## src/rtl/matmul_pkg.sv

```systemverilog
// matmul_pkg: shared states, widths and element helpers for the 2x2 matrix multiplier sequencer
package matmul_pkg;
  typedef enum logic [2:0] {LOAD_A, LOAD_B, COMPUTE, OUT0, OUT1} state_t;
  localparam int ELEM_W = 2;
  localparam int ACC_W = 4;
  localparam logic [ELEM_W-1:0] ELEM_MAX = 2'd2;
  localparam logic [1:0] X11 = 2'd0;
  localparam logic [1:0] X12 = 2'd1;
  localparam logic [1:0] X21 = 2'd2;
  localparam logic [1:0] X22 = 2'd3;
  function automatic logic [ELEM_W-1:0] elem(input logic [7:0] x, input logic [1:0] idx);
    return x[idx*ELEM_W +: ELEM_W];
  endfunction
  function automatic logic has_err(input logic [7:0] x);
    logic e;
    e = 1'b0;
    for (int i = 0; i < 4; i++) e = e | (elem(x, 2'(i)) > ELEM_MAX);
    return e;
  endfunction
endpackage

```

## src/rtl/matmul_sequencer_if.sv

```systemverilog
// matmul_sequencer_if: input byte stream (in_valid/in_ready/in_data) and output byte stream (out_valid/out_ready/out_data)
interface matmul_sequencer_if;
  logic in_valid;
  logic in_ready;
  logic [7:0] in_data;
  logic out_valid;
  logic out_ready;
  logic [7:0] out_data;
  modport slave (input in_valid, in_data, out_ready, output in_ready, out_valid, out_data);
  modport master (output in_valid, in_data, out_ready, input in_ready, out_valid, out_data);
endinterface

```

## src/rtl/matmul_mac.sv

```systemverilog
// matmul_mac: 2b x 2b multiply-accumulate; ports clk, rst_n, en, clr (restart sum), a, b, acc_nxt (value the accumulator takes this step)
module matmul_mac
  import matmul_pkg::*;
(
  input  logic clk,
  input  logic rst_n,
  input  logic en,
  input  logic clr,
  input  logic [ELEM_W-1:0] a,
  input  logic [ELEM_W-1:0] b,
  output logic [ACC_W-1:0] acc_nxt
);
  logic [ACC_W-1:0] acc;
  assign acc_nxt = (clr ? '0 : acc) + ACC_W'(a) * ACC_W'(b);
  always_ff @(posedge clk or negedge rst_n)
    if (!rst_n) acc <= '0;
    else if (en) acc <= acc_nxt;
endmodule

```

## src/rtl/matmul_sequencer.sv

```systemverilog
// matmul_sequencer: byte-serial C=A*B over one shared MAC; ports clk, rst_n, ena, io (A/B bytes in, C bytes out), busy, error
module matmul_sequencer
  import matmul_pkg::*;
(
  input  logic clk,
  input  logic rst_n,
  input  logic ena,
  matmul_sequencer_if.slave io,
  output logic busy,
  output logic error
);
  state_t st, st_nxt;
  logic [2:0] k;
  logic [7:0] a_r, b_r, out_q;
  logic [3:0][ACC_W-1:0] c;
  logic [ACC_W-1:0] acc_nxt;
  logic in_xfer, out_xfer, run;
  assign io.in_ready = ena && (st == LOAD_A || st == LOAD_B);
  assign io.out_valid = ena && (st == OUT0 || st == OUT1);
  assign io.out_data = out_q;
  assign busy = st != LOAD_A;
  assign in_xfer = io.in_valid && io.in_ready;
  assign out_xfer = io.out_valid && io.out_ready;
  assign run = ena && st == COMPUTE;
  matmul_mac u_mac (
    .clk(clk),
    .rst_n(rst_n),
    .en(run),
    .clr(~k[0]),
    .a(elem(a_r, {k[2], k[0]})),
    .b(elem(b_r, {k[0], k[1]})),
    .acc_nxt(acc_nxt)
  );
  always_comb
    st_nxt = (st == LOAD_A && in_xfer) ? LOAD_B :
             (st == LOAD_B && in_xfer) ? COMPUTE :
             (run && k == 3'd7) ? OUT0 :
             (st == OUT0 && out_xfer) ? OUT1 :
             (st == OUT1 && out_xfer) ? LOAD_A : st;
  always_ff @(posedge clk or negedge rst_n)
    if (!rst_n) st <= LOAD_A;
    else st <= st_nxt;
  always_ff @(posedge clk or negedge rst_n)
    if (!rst_n) begin
      k <= '0;
      a_r <= '0;
      b_r <= '0;
      c <= '0;
      out_q <= '0;
      error <= 1'b0;
    end else begin
      if (in_xfer && st == LOAD_A) a_r <= io.in_data;
      if (in_xfer && st == LOAD_B) begin
        b_r <= io.in_data;
        error <= has_err(a_r) | has_err(io.in_data);
      end
      if (run) begin
        k <= k + 3'd1;
        if (k[0]) c[k[2:1]] <= error ? '0 : acc_nxt;
        if (k == 3'd7) out_q <= {c[X12], c[X11]};
      end
      if (out_xfer) out_q <= st == OUT0 ? {c[X22], c[X21]} : 8'h00;
      if (out_xfer && st == OUT1) error <= 1'b0;
    end
endmodule

```

## src/flat_wrapper.sv

```systemverilog
// flat-port wrapper written by rule: the top's interface ports become plain ports
module matmul_sequencer_flat import matmul_pkg::*;
  (clk, rst_n, ena, busy, error, io_in_valid, io_in_data, io_out_ready, io_in_ready, io_out_valid, io_out_data);
  matmul_sequencer_if io_i ();
  input  logic clk;
  input  logic rst_n;
  input  logic ena;
  output logic busy;
  output logic error;
  input wire logic [$bits(io_i.in_valid)-1:0] io_in_valid;
  input wire logic [$bits(io_i.in_data)-1:0] io_in_data;
  input wire logic [$bits(io_i.out_ready)-1:0] io_out_ready;
  output wire logic [$bits(io_i.in_ready)-1:0] io_in_ready;
  output wire logic [$bits(io_i.out_valid)-1:0] io_out_valid;
  output wire logic [$bits(io_i.out_data)-1:0] io_out_data;
  assign io_i.in_valid = io_in_valid;
  assign io_i.in_data = io_in_data;
  assign io_i.out_ready = io_out_ready;
  assign io_in_ready = io_i.in_ready;
  assign io_out_valid = io_i.out_valid;
  assign io_out_data = io_i.out_data;
  matmul_sequencer u_core (.clk(clk), .rst_n(rst_n), .ena(ena), .io(io_i), .busy(busy), .error(error));
endmodule
```

## config.mk

```make
export PLATFORM = ihp-sg13g2
export DESIGN_NAME = matmul_sequencer_flat
export DESIGN_NICKNAME = d
export VERILOG_FILES = /design/src/rtl/matmul_pkg.sv /design/src/rtl/matmul_sequencer_if.sv /design/src/rtl/matmul_mac.sv /design/src/rtl/matmul_sequencer.sv /design/src/flat_wrapper.sv
export SDC_FILE = /design/constraint.sdc
export NUM_CORES = 1
export LEC_CHECK = 0
export BUFFER_PORTS_ARGS = -buffer_cell sg13g2_buf_1
export CAP_MARGIN = 20
export CORE_MARGIN = 25
export CORE_UTILIZATION = 30
export DETAILED_ROUTE_END_ITERATION = 16
export RECOVER_POWER = 25
export SLEW_MARGIN = 0
export SYNTH_ARGS = -nofsm -noshare
export SYNTH_HDL_FRONTEND = slang
export SYNTH_SLANG_ARGS = --single-unit
export TNS_END_PERCENT = 1
```

## constraint.sdc

```tcl
create_clock -name clk -period 1.4 [get_ports clk]
set_input_delay 0.14 -clock clk [delete_from_list [all_inputs] [get_ports clk]]
set_output_delay 0.14 -clock clk [all_outputs]
set_load 0.02 [all_outputs]
```

==> impl_summary.log, run 1 <==
INFO  metric outcome = complete, but fails checks
INFO  metric failing_checks = setup timing
INFO  metric worstSetupPathDepth = 8
INFO  metric overall_via_count_from_detail_route = approximately 2300
INFO  metric rows = 34
INFO  metric synthDominantAreaCellType = sg13g2_dfrbpq_1
INFO  metric core_region_area = roughly 0.017 sq mm
INFO  metric syn_area_per_cell = 17.3 sq um
INFO  metric power_density_relative_to_cell_area = approximately 1100 mW/mm^2
INFO  metric postSynth.topFlopCell = sg13g2_dfrbpq_1
INFO  metric viasPerCell = 6.36
INFO  metric worst_setup_path_endpoint = u_core.c[7]
INFO  metric grt_pass1_wl = 15.8 mm
INFO  metric num_io_pins = 25
INFO  metric root_buffer = sg13g2_buf_4
INFO  metric cts_max_level = 3
INFO  metric initialDrtViolationCount = 92
INFO  metric timing.critical_path.from_type = register
INFO  metric synth.lib_cells_used.distinct = 28
INFO  metric first_global_vias = 2503
INFO  metric startpoint_of_the_worst_setup_timing_path = u_core.k[0]
INFO  metric synth_top_cell_area_share = 0.492
INFO  metric rsz_0062_raised_after_global_routing = true
INFO  metric path_cells = mux4_1 > buf_2 > nand4_1 > o21ai_1 > a221oi_1 > buf_2 > a21o_1 > a22oi_1
INFO  metric final_period_minus_worst_setup_slack = 1.41 ns
INFO  metric setup_viol_count_final = 4
INFO  metric count_of_input_and_output_buffers = 24
INFO  metric die_height = 180 um
INFO  metric area_overhead_of_the_layout_relative_to_synthesis = 12.1%
INFO  metric insertedDiodeCount = 0
INFO  metric clock.fmax = slightly above 0.7 GHz
INFO  metric cts_made_buffers = 9
INFO  metric worst_setup_path_end_kind = register
INFO  metric die_width = 180 um
INFO  metric critical-path-slowest-cell = sg13g2_mux4_1
INFO  metric clkSlewWorstSetupHoldPaths = 0.05 ns
INFO  metric vdd_ir_drop_max = 9.48 mV
INFO  metric cts-root-to-sink-buffers = 2
INFO  metric slew_viol_final = 0
INFO  metric wire_per_inst = 25.7 um
INFO  metric cp_max_fo = 7
INFO  metric place.gp.congestion = slightly below 0.5
INFO  metric final_min_period_over_clock_period = 1.01
INFO  metric remaining_drc_errors = 0
INFO  metric netlist_top_cells_area = sg13g2_dfrbpq_1, sg13g2_mux2_1, sg13g2_nand2_1
INFO  metric netlist_area = 0.00508 sq mm
INFO  metric post-route-worst-setup-slack = -0.0121 ns
INFO  metric cts.sinks = 51
INFO  metric worst_pin_slew = 0.235 ns
INFO  metric gr-usage-all-layers = 0.0409
INFO  metric floorplan.tapcells = 0
INFO  metric setup.worst_path.class = reg -> reg
INFO  metric crit_family = compound AO/OA/AOI/OAI gates
INFO  metric ctsHoldBuffers = 0
INFO  metric leakagePower = slightly above 0.7 uW
INFO  metric maximum_number_of_pins_on_one_net_before_global_route_repair = 9
INFO  metric grt_overflow = 0
INFO  metric number_of_max_capacitance_violations_reported = 0
INFO  metric synth_fp_nets = a little over 300
INFO  metric timing.setup.tns = -0.0260 ns
INFO  metric timing.critical_path.required = roughly 1.5 ns
INFO  metric first_pass_iters = 4
INFO  metric drtAntennaViolNets = 0
INFO  metric post-dp-hpwl = 7.44 mm
INFO  metric slew_headroom = 0.906
INFO  metric worst_r2r_path_depth = 8
INFO  metric pins_over_their_fanout_limit = 0
INFO  metric synth-warning-count = 1
INFO  metric placed_area = ~0.0055 sq mm
INFO  metric grt_antenna_before_repair = 0
INFO  metric finish.instance_area = 0.00570 sq mm
INFO  metric sequential_area_share_after_synthesis = 0.492
INFO  metric synthCells = 294
INFO  metric drt_wl_total = ~9.4 mm
INFO  metric ys_ff_latch = between 50 and 60
INFO  metric dieArea = 0.0325 sq mm
INFO  metric critical_register_to_register_path_startpoint = u_core.k[0]
INFO  metric drive_gt1_frac = 0.0978
INFO  metric critical-path-max-stage-delay = 0.27 ns
INFO  metric worst_clock_skew_on_the_final_layout = 0.00344 ns
INFO  metric worstSkewPairLatency = 0.23 ns
INFO  metric start_util = 0.305
INFO  metric timing.hold.worst.class = in -> reg
INFO  metric cp_num_buf_inv = 2
INFO  metric crit_arrival = 1.52 ns
INFO  metric timing.final.hold_violations = 0
INFO  metric tritoncts = built
INFO  metric r2r_setup_slack = -0.01 ns
INFO  metric rr_endpoint = u_core.c[7]
INFO  metric crit_top_cell = sg13g2_buf_2
INFO  metric final_nets = ~380
through the flow:
stage	hold WS [ns]	util	setup WS, ns	total power [uW]	instances
after floorplan	0.237	-	0.00762	4750	294
after global placement	0.275	0.330	-0.0159	5350	351
after detailed placement	0.279	0.330	-0.0554	5400	351
after CTS	0.100	0.341	0.00578	6040	368
after global routing	0.0865	0.342	-0.102	6450	368
final	0.115	0.342	-0.0121	6020	368
cells by family after synthesis:
group,Yosys count,share of synthesized area
AO/OA/AOI/OAI,54,0.109
XOR/XNOR,7,0.0200
buffers and inverters,40,0.0603
flip-flops,51,0.492
multiplexers,29,0.119
AND/OR/NAND/NOR,113,0.199
report_power, final:
| part | internal (uW) | total [uW] | switching (uW) |
|---|---|---|---|
| clock network | 248 | 567 | 319 |
| registers | 2850 | 3160 | 316 |
| logic | 1100 | 2290 | 1190 |
layout make-up:
| cell class | count | area, sq um |
|---|---|---|
| Clock inverter | 5 | 27.2 |
| Sequential cell | 51 | 2510 |
| Multi-Input combinational cell | 203 | 2290 |
| Inverter | 23 | 125 |
| Timing Repair Buffer | 77 | 619 |
| Fill cell | 1088 | 11000 |
| Clock buffer | 9 | 131 |
cell usage in the layout (no fill, tap or decap), types with 6 or more instances in the layout:
| cell type | n |
|---|---|
| sg13g2_nand2_1 | 30 |
| sg13g2_buf_1 | 58 |
| sg13g2_buf_4 | 11 |
| sg13g2_inv_1 | 28 |
| sg13g2_nand4_1 | 8 |
| sg13g2_and2_1 | 7 |
| sg13g2_or2_1 | 6 |
| sg13g2_dfrbpq_1 | 47 |
| sg13g2_nand3_1 | 15 |
| sg13g2_nor2_1 | 13 |
| sg13g2_xnor2_1 | 6 |
| sg13g2_nor3_1 | 11 |
| sg13g2_a21oi_1 | 7 |
| sg13g2_buf_2 | 16 |
| sg13g2_o21ai_1 | 20 |
| sg13g2_a22oi_1 | 20 |
| sg13g2_mux2_1 | 24 |
registers in the layout, summed over array words and instances (netlist names):
register and count:
u_core.a_r 8, u_core.b_r 8, u_core.c 16, u_core.error 1
u_core.io.out_data 8, u_core.k 3, u_core.st 3, u_core.u_mac.acc 4
cells in the mapped netlist (all sizes together), types with 8 or more instances:
cell     n
dfrbpq  51
nand2   30
mux2    25
inv     23
a22oi   20
o21ai   20
buf     17
nand3   15
nor2    13
nor3    11
nand4    8
routing by layer:
| metal | share of wire | global-route usage | wire [um] | vias to the layer above |
|---|---|---|---|---|
| Metal5 | 0 | 0 | 0 | - |
| Metal4 | 0.029 | 0.000946 | 276 | 0 |
| Metal3 | 0.47 | 0.0685 | 4440 | 37 |
| Metal2 | 0.50 | 0.0971 | 4730 | 1072 |
| Metal1 | - | - | - | 1233 |
worst min path at each step:
| stage | startpoint | endpoint | slack (ns) | depth (start not counted) |
|---|---|---|---|---|
| after floorplan | rst_n | u_core.a_r[0] | 0.24 | 0 |
| after global placement | u_core.io.out_data[6] | u_core.io.out_data[6] | 0.27 | 2 |
| after global routing | io_in_data[2] | u_core.b_r[2] | 0.09 | 2 |
| final | io_in_data[2] | u_core.b_r[2] | 0.11 | 2 |
| after detailed placement | u_core.c[13] | u_core.c[13] | 0.28 | 2 |
| after CTS | io_in_data[2] | u_core.b_r[2] | 0.10 | 2 |
worst register-to-register path, stage delays in order (launching register included):
cell	delay [ns]
sg13g2_dfrbpq_2	0.24
sg13g2_mux4_1	0.27
sg13g2_buf_2	0.11
sg13g2_nand4_1	0.05
sg13g2_o21ai_1	0.07
sg13g2_a221oi_1	0.16
sg13g2_buf_2	0.15
sg13g2_a21o_1	0.17
sg13g2_a22oi_1	0.07
what timing repair did:
action,4_1_cts,5_1_grt
endpoints found under the hold margin,0,0
setup endpoints to repair,11,23
gates resized for setup,6,8
pin swaps,5,8
setup buffers,3,0
Power figures use the tool's default switching activity.
==> run 2, diff against run 1 <==
==> constraint.sdc (replaced) <==
create_clock -name clk -period 1.62 [get_ports clk]
set_input_delay 0.162 -clock clk [delete_from_list [all_inputs] [get_ports clk]]
set_output_delay 0.162 -clock clk [all_outputs]
set_load 0.02 [all_outputs]
==> run 2 against run 1 <==
Net effect:
- the flow now finishes without violations
- cell area decreased by 2.6%
- total power decreased by 16%
- clock skew decreased by 0.00087 ns
- sequential share of layout area increased by 1.1 points
- global-route usage decreased by 0.20 points
- wire length decreased by 2.0%
- combinational power decreased by 19%
- non-clock buffer count decreased by 11
- clock power decreased by 15%
- hold slack improved by 0.031 ns
- largest power group unchanged
==> impl_summary.log, run 2 (synthesis gave the netlist of run 1 again) <==
INFO  metric outcome = finished, final reports clean
INFO  metric slew_headroom = 0.875
INFO  metric leading_cell_type_in_the_layout_fill_and_taps_excluded = sg13g2_buf_1
INFO  metric internal_power = 3520 uW
INFO  metric rsz_0062_raised_after_global_routing = false
INFO  metric layout_common_cells = sg13g2_buf_1, sg13g2_dfrbpq_1, sg13g2_nand2_1, sg13g2_inv_1, sg13g2_mux2_1
INFO  metric ctsHoldBuffers = 0
INFO  metric grt_pass1_wl = 14.8 mm
INFO  metric timing.critical_path.required = 1.74 ns
INFO  metric comb_power_share = 0.364
INFO  metric switching_share = 0.306
INFO  metric initialDrtViolationCount = 85
INFO  metric drt_wl_total = approximately 9 mm
INFO  metric cp_num_buf_inv = 2
INFO  metric setup.worst_path.class = reg -> reg
INFO  metric area_overhead_of_the_layout_relative_to_synthesis = 9.18%
INFO  metric power_density_relative_to_cell_area = 914 mW/mm^2
INFO  metric vdd_ir_drop_max = 9.39 mV
INFO  metric critical-path-slowest-cell = sg13g2_mux4_1
INFO  metric dp_cells = 338
INFO  metric die_height = 180 um
INFO  metric final_min_period_over_clock_period = 0.900
INFO  metric pins_over_their_fanout_limit = 0
INFO  metric cts_max_level = 3
INFO  metric clkSlewWorstSetupHoldPaths = 0.05 ns
INFO  metric rows = 34
INFO  metric cp_max_fo = 8
INFO  metric cts.sinks = 51
INFO  metric core_region_area = 0.0167 sq mm
INFO  metric number_of_max_capacitance_violations_reported = 0
INFO  metric slew_viol_final = 0
INFO  metric worstSkewPairLatency = roughly 0.24 ns
INFO  metric worst_pin_slew = 0.314 ns
INFO  metric wire_per_inst = 25.9 um
INFO  metric post-dp-hpwl = 7.23 mm
INFO  metric cts-root-to-sink-buffers = 2
INFO  metric insertedDiodeCount = 0
INFO  metric final_nets = 367
INFO  metric clock.fmax = 0.686 GHz
INFO  metric stdcell_count = 357
INFO  metric viasPerCell = 6.59
INFO  metric drive_gt1_frac = 0.0420
INFO  metric leakagePower = 0.715 uW
INFO  metric setup_viol_count_final = 0
INFO  metric first_pass_iters = 4
INFO  metric remaining_drc_errors = 0
INFO  metric timing.setup.tns = 0 ns
INFO  metric grt_overflow = 0
INFO  metric overall_via_count_from_detail_route = 2352
INFO  metric num_io_pins = 25
INFO  metric count_of_input_and_output_buffers = 24
INFO  metric timing.critical_path.from_type = register
INFO  metric worst_clock_skew_on_the_final_layout = 0.00257 ns
INFO  metric place.gp.congestion = 0.489
INFO  metric first_global_vias = 2340
INFO  metric regMostFlops = u_core.c
INFO  metric metal3RoutedLength = 4.34 mm
INFO  metric largest_reg_flops = 16
INFO  metric floorplan.tapcells = 0
INFO  metric crit_arrival = 1.57 ns
INFO  metric tritoncts = built
INFO  metric timing.final.hold_violations = 0
INFO  metric maximum_number_of_pins_on_one_net_before_global_route_repair = 9
INFO  metric grt_antenna_before_repair = 0
INFO  metric final_period_minus_worst_setup_slack = between 1 and 1.5 ns
INFO  metric gr-usage-all-layers = 0.0389
INFO  metric root_buffer = sg13g2_buf_4
INFO  metric seq_power_share = 0.540
INFO  metric path_cells = mux4_1 > nand3b_1 > o21ai_1 > a221oi_1 > buf_2 > buf_1 > a21oi_1 > a22oi_1
INFO  metric start_util = 0.305
INFO  metric timing.hold.worst.class = in -> reg
INFO  metric worst_setup_path_end_kind = register
INFO  metric drtAntennaViolNets = 0
INFO  metric critical-path-max-stage-delay = 0.37 ns
INFO  metric dieArea = 0.0325 sq mm
INFO  metric metal4RoutedLength = approximately 280 um
INFO  metric finish.instance_area = 0.00555 sq mm
INFO  metric die_width = 180 um
INFO  metric cts_made_buffers = 9
INFO  metric p_sw = 1550 uW
INFO  metric clock_power_share = 0.096
INFO  metric crit_family = multiplexers
INFO  metric placed_area = 0.00535 sq mm
INFO  metric detail_route.wirelength.metal2 = 4.63 mm
-- run 2: area by class of cell --
class | count | area (sq um)
clock inverters | 5 | 27.2
clock buffers | 9 | 131
flip-flops and latches | 51 | 2500
repair buffers | 66 | 488
multi-input cells | 203 | 2280
fillers | 1097 | 11100
inverters | 23 | 125
-- run 2: power by group through the flow --
stage / combinational [uW] / clock (uW) / sequential (uW)
after floorplan: 1380 / 0 / 2730
after global placement: 1740 / 0 / 2750
after detailed placement: 1780 / 0 / 2770
after CTS: 1790 / 503 / 2740
after global routing: 2050 / 546 / 2800
final: 1850 / 484 / 2740
-- run 2: layer usage --
metal / share of wire / GRT usage / vias up
Metal5: 0 / 0 / -
Metal4: 0.030 / 0.00203 / 0
Metal3: 0.47 / 0.0647 / 41
Metal2: 0.50 / 0.0920 / 1098
Metal1: - / - / 1213
-- run 2: what timing repair did --
item | 4_1_cts | 5_1_grt
setup buffers | 0 | 5
gates resized for setup | 0 | 1
endpoints found under the setup margin | 0 | 9
-- run 2: worst paths after layout --
kind | from | endpoint | slack (ns) | cells after the start
min in group asynchronous | rst_n | u_core.b_r[3] | 0.20 | 1
setup / recovery | u_core.k[1] | u_core.c[7] | 0.16 | 8
setup reg to reg | u_core.k[1] | u_core.c[7] | 0.16 | 8
hold reg to reg | u_core.c[1] | u_core.c[1] | 0.29 | 2
hold / removal | io_in_data[3] | u_core.a_r[3] | 0.15 | 2
max in group asynchronous | rst_n | u_core.io.out_data[7] | 0.87 | 3
-- run 2: stage by stage --
step / total power (uW) / setup WS [ns] / hold WS, ns / utilization
floorplan: 4110 / 0.228 / 0.259 / -
global placement: 4500 / 0.128 / 0.275 / 0.321
detailed placement: 4550 / 0.0538 / 0.281 / 0.321
CTS: 5040 / 0.0437 / 0.134 / 0.331
global route: 5390 / 0.0441 / 0.126 / 0.333
finish: 5070 / 0.162 / 0.146 / 0.333
-- run 2: worst reg2reg max path: cells and delay by family (launching register included) --
family / cells / stage delay [ns]
buffers and inverters: 2 / 0.21
multiplexers: 1 / 0.37
AND/OR/NAND/NOR: 1 / 0.16
AO/OA/AOI/OAI: 4 / 0.35
flip-flops: 1 / 0.26
==> run 3, diff against run 2 <==
--- a/config.mk
+++ b/config.mk
@@ -14,5 +14,6 @@
 export SLEW_MARGIN = 0
 export SYNTH_ARGS = -nofsm -noshare
 export SYNTH_HDL_FRONTEND = slang
+export SYNTH_HIERARCHICAL = 1
 export SYNTH_SLANG_ARGS = --single-unit
 export TNS_END_PERCENT = 1
==> run 3 against run 2 <==
Net effect:
- hold slack is essentially flat
- fmax shrank 4.8%
- largest power group unchanged
- combinational power shrank 16%
==> impl_summary.log, run 3 <==
INFO  metric largest_reg_flops = 16
INFO  metric critical_register_to_register_path_startpoint = u_core/k[0]
INFO  metric synth_top_cell_area_share = 0.528
INFO  metric pins_over_their_fanout_limit = 0
INFO  metric global_route_metal3_utilization = 0.0601
INFO  metric count_of_input_and_output_buffers = 24
INFO  metric final_nets = 293
INFO  metric metal4RoutedLength = 128 um
INFO  metric synth.lib_cells_used.distinct = 34
INFO  metric detail_route.wirelength.metal2 = 3.92 mm
INFO  metric worst_hold_path.num_cells = 2
INFO  metric remaining_drc_errors = 0
INFO  metric syn_area_per_cell = approximately 21 sq um
INFO  metric worst_setup_path_endpoint = u_core/c[2]
INFO  metric synthCells = ~230
INFO  metric first_pass_iters = 4
INFO  metric cts_made_buffers = 9
INFO  metric clock.fmax = around 0.65 GHz
INFO  metric floorplan.tapcells = 0
INFO  metric regMostFlops = u_core/c
INFO  metric grt_util_metal2 = 0.0852
INFO  metric vdd_ir_drop_max = a little under 6 mV
INFO  metric metal4_usage = 0
INFO  metric rsz_0062_raised_after_global_routing = true
INFO  metric worst_r2r_path_depth = 9
INFO  metric final_period_minus_worst_setup_slack = about 1.5 ns
INFO  metric initialDrtViolationCount = 78
INFO  metric worst_clock_skew_on_the_final_layout = 0.00583 ns
INFO  metric cts-root-to-sink-buffers = 2
INFO  metric worstSkewPairLatency = ~0.23 ns
INFO  metric place.gp.congestion = 0.475
INFO  metric core_region_area = 0.0151 sq mm
INFO  metric grt_antenna_before_repair = 0
INFO  metric maximum_number_of_pins_on_one_net_before_global_route_repair = 9
INFO  metric root_buffer = sg13g2_buf_4
INFO  metric outcome = finished, final reports clean
INFO  metric viasPerCell = 6.43
INFO  metric power_density_relative_to_cell_area = 913 mW/mm^2
INFO  metric area_overhead_of_the_layout_relative_to_synthesis = 8.90%
INFO  metric cts.sinks = 51
INFO  metric overall_via_count_from_detail_route = around 1800
INFO  metric cts_max_level = 3
INFO  metric drive_gt1_frac = 0.102
INFO  metric grt_pass1_wl = 12.5 mm
INFO  metric num_io_pins = 25
INFO  metric postSynth.topFlopCell = sg13g2_dfrbpq_1
INFO  metric wire_per_inst = 27.5 um
INFO  metric grt_overflow = 0
INFO  metric ctsHoldBuffers = 0
INFO  metric rows = 32
INFO  metric post-dp-hpwl = between 6 and 7 mm
INFO  metric metal3RoutedLength = 3.68 mm
INFO  metric cp_max_fo = 5
INFO  metric r2r_setup_slack = 0.09 ns
INFO  metric setup_viol_count_final = 0
INFO  metric timing.final.hold_violations = 0
INFO  metric p_total = approximately 4700 uW
INFO  metric start_util = 0.313
INFO  metric die_height = 176 um
INFO  metric drtAntennaViolNets = 0
INFO  metric timing.hold.worst.class = in -> reg
INFO  metric die_width = 176 um
INFO  metric timing.critical_path.from_type = register
INFO  metric ys_ff_latch = slightly above 50
INFO  metric drt_wl_total = about 7.8 mm
INFO  metric gr-usage-all-layers = 0.0357
INFO  metric synthDominantAreaCellType = sg13g2_dfrbpq_1
INFO  metric synth-warning-count = 5
INFO  metric final_min_period_over_clock_period = 0.946
INFO  metric insertedDiodeCount = 0
INFO  metric sequential_area_share_after_synthesis = 0.528
INFO  metric slew_headroom = 0.843
INFO  metric layout_common_cells = sg13g2_buf_1, sg13g2_dfrbpq_1, sg13g2_mux2_1, sg13g2_inv_1, sg13g2_nand2_1
INFO  metric netlist_top_cells_area = sg13g2_dfrbpq_1, sg13g2_mux2_1, sg13g2_mux4_1
INFO  metric worst_pin_slew = 0.394 ns
INFO  metric worst_setup_path_end_kind = register
INFO  metric synth_fp_nets = 240
INFO  metric finish.instance_area = 0.00515 sq mm
INFO  metric synth_top_cells_by_count = sg13g2_dfrbpq_1, sg13g2_mux2_1, sg13g2_nand2_1
INFO  metric top_usage_layer = Metal2
INFO  metric num-fill-cells = a little under 1000
INFO  metric number_of_max_capacitance_violations_reported = 0
INFO  metric startpoint_of_the_worst_setup_timing_path = u_core/k[0]
INFO  metric leakagePower = 0.644 uW
INFO  metric netlist_area = approximately 0.0047 sq mm
INFO  metric yosys.cell_count.top_type = sg13g2_dfrbpq_1
INFO  metric placed_area = 0.00498 sq mm
INFO  metric rr_endpoint = u_core/c[2]
INFO  metric timing.critical_path.required = 1.73 ns
INFO  metric tritoncts = built
INFO  metric clkSlewWorstSetupHoldPaths = about 0.050 ns
INFO  metric slew_viol_final = 0
INFO  metric first_global_vias = 1912
INFO  metric dieArea = 0.0308 sq mm
INFO  metric setup.worst_path.class = reg -> reg
INFO  metric crit_arrival = 1.64 ns
run 3: routing by layer:
metal / up-vias / share of wire
Metal5: - / 0.0059
Metal4: 7 / 0.016
Metal3: 33 / 0.47
Metal2: 820 / 0.50
Metal1: 961 / -
run 3: worst min-delay path by stage:
stage	slack, ns	from	to
floorplan	0.26	rst_n	u_core/a_r[0]
global placement	0.28	u_core/io.out_data[2]	u_core/io.out_data[2]
detailed placement	0.29	u_core/io.out_data[2]	u_core/io.out_data[2]
CTS	0.13	io_in_data[5]	u_core/b_r[5]
global route	0.11	io_in_data[5]	u_core/b_r[5]
finish	0.15	io_in_data[5]	u_core/b_r[5]
run 3: cell type report:
| class | instances | area, sq um | area share |
|---|---|---|---|
| inverter | 14 | 76.2 | 0.0148 |
| clock inverter | 5 | 27.2 | 0.00529 |
| clock buffer | 9 | 131 | 0.0254 |
| multi-input combinational | 151 | 2020 | 0.393 |
| timing repair buffer | 53 | 390 | 0.0758 |
| sequential | 51 | 2500 | 0.486 |
run 3: power breakdown:
part	switching, uW	internal (uW)	total [uW]
registers	253	2410	2670
clock network	268	214	482
logic	773	780	1550
run 3: worst max-delay path, cell delays in order, from the launching register on:
cell             delay (ns)
sg13g2_dfrbpq_2        0.22
sg13g2_buf_2           0.11
sg13g2_inv_1           0.09
sg13g2_nand2b_2        0.14
sg13g2_o21ai_1         0.18
sg13g2_a21oi_2         0.12
sg13g2_a21oi_1         0.10
sg13g2_xnor2_1         0.12
sg13g2_nor2b_2         0.20
sg13g2_mux2_1          0.13
run 3: stage by stage:
step,hold slack [ns],worst slack (ns),setup TNS [ns],instances,utilization
after CTS,0.125,0.0375,0,281,0.340
final,0.146,0.0881,0,283,0.341
after global placement,0.279,0.0539,0,267,0.330
after floorplan,0.259,0.120,0,227,-
after global routing,0.115,-0.0363,-0.160,283,0.341
after detailed placement,0.288,-0.0326,-0.118,267,0.330
run 3: kinds of logic after synthesis:
group | synth area share
XOR/XNOR | 0.0307
AO/OA/AOI/OAI | 0.0759
flip-flops | 0.528
AND/OR/NAND/NOR | 0.140
buffers and inverters | 0.0461
multiplexers | 0.178
run 3: timing repair:
| item | CTS | global route |
|---|---|---|
| endpoints found under the setup margin | 4 | 8 |
| setup buffers | 0 | 2 |
| resized for setup | 1 | 3 |
| pin swaps | 0 | 3 |
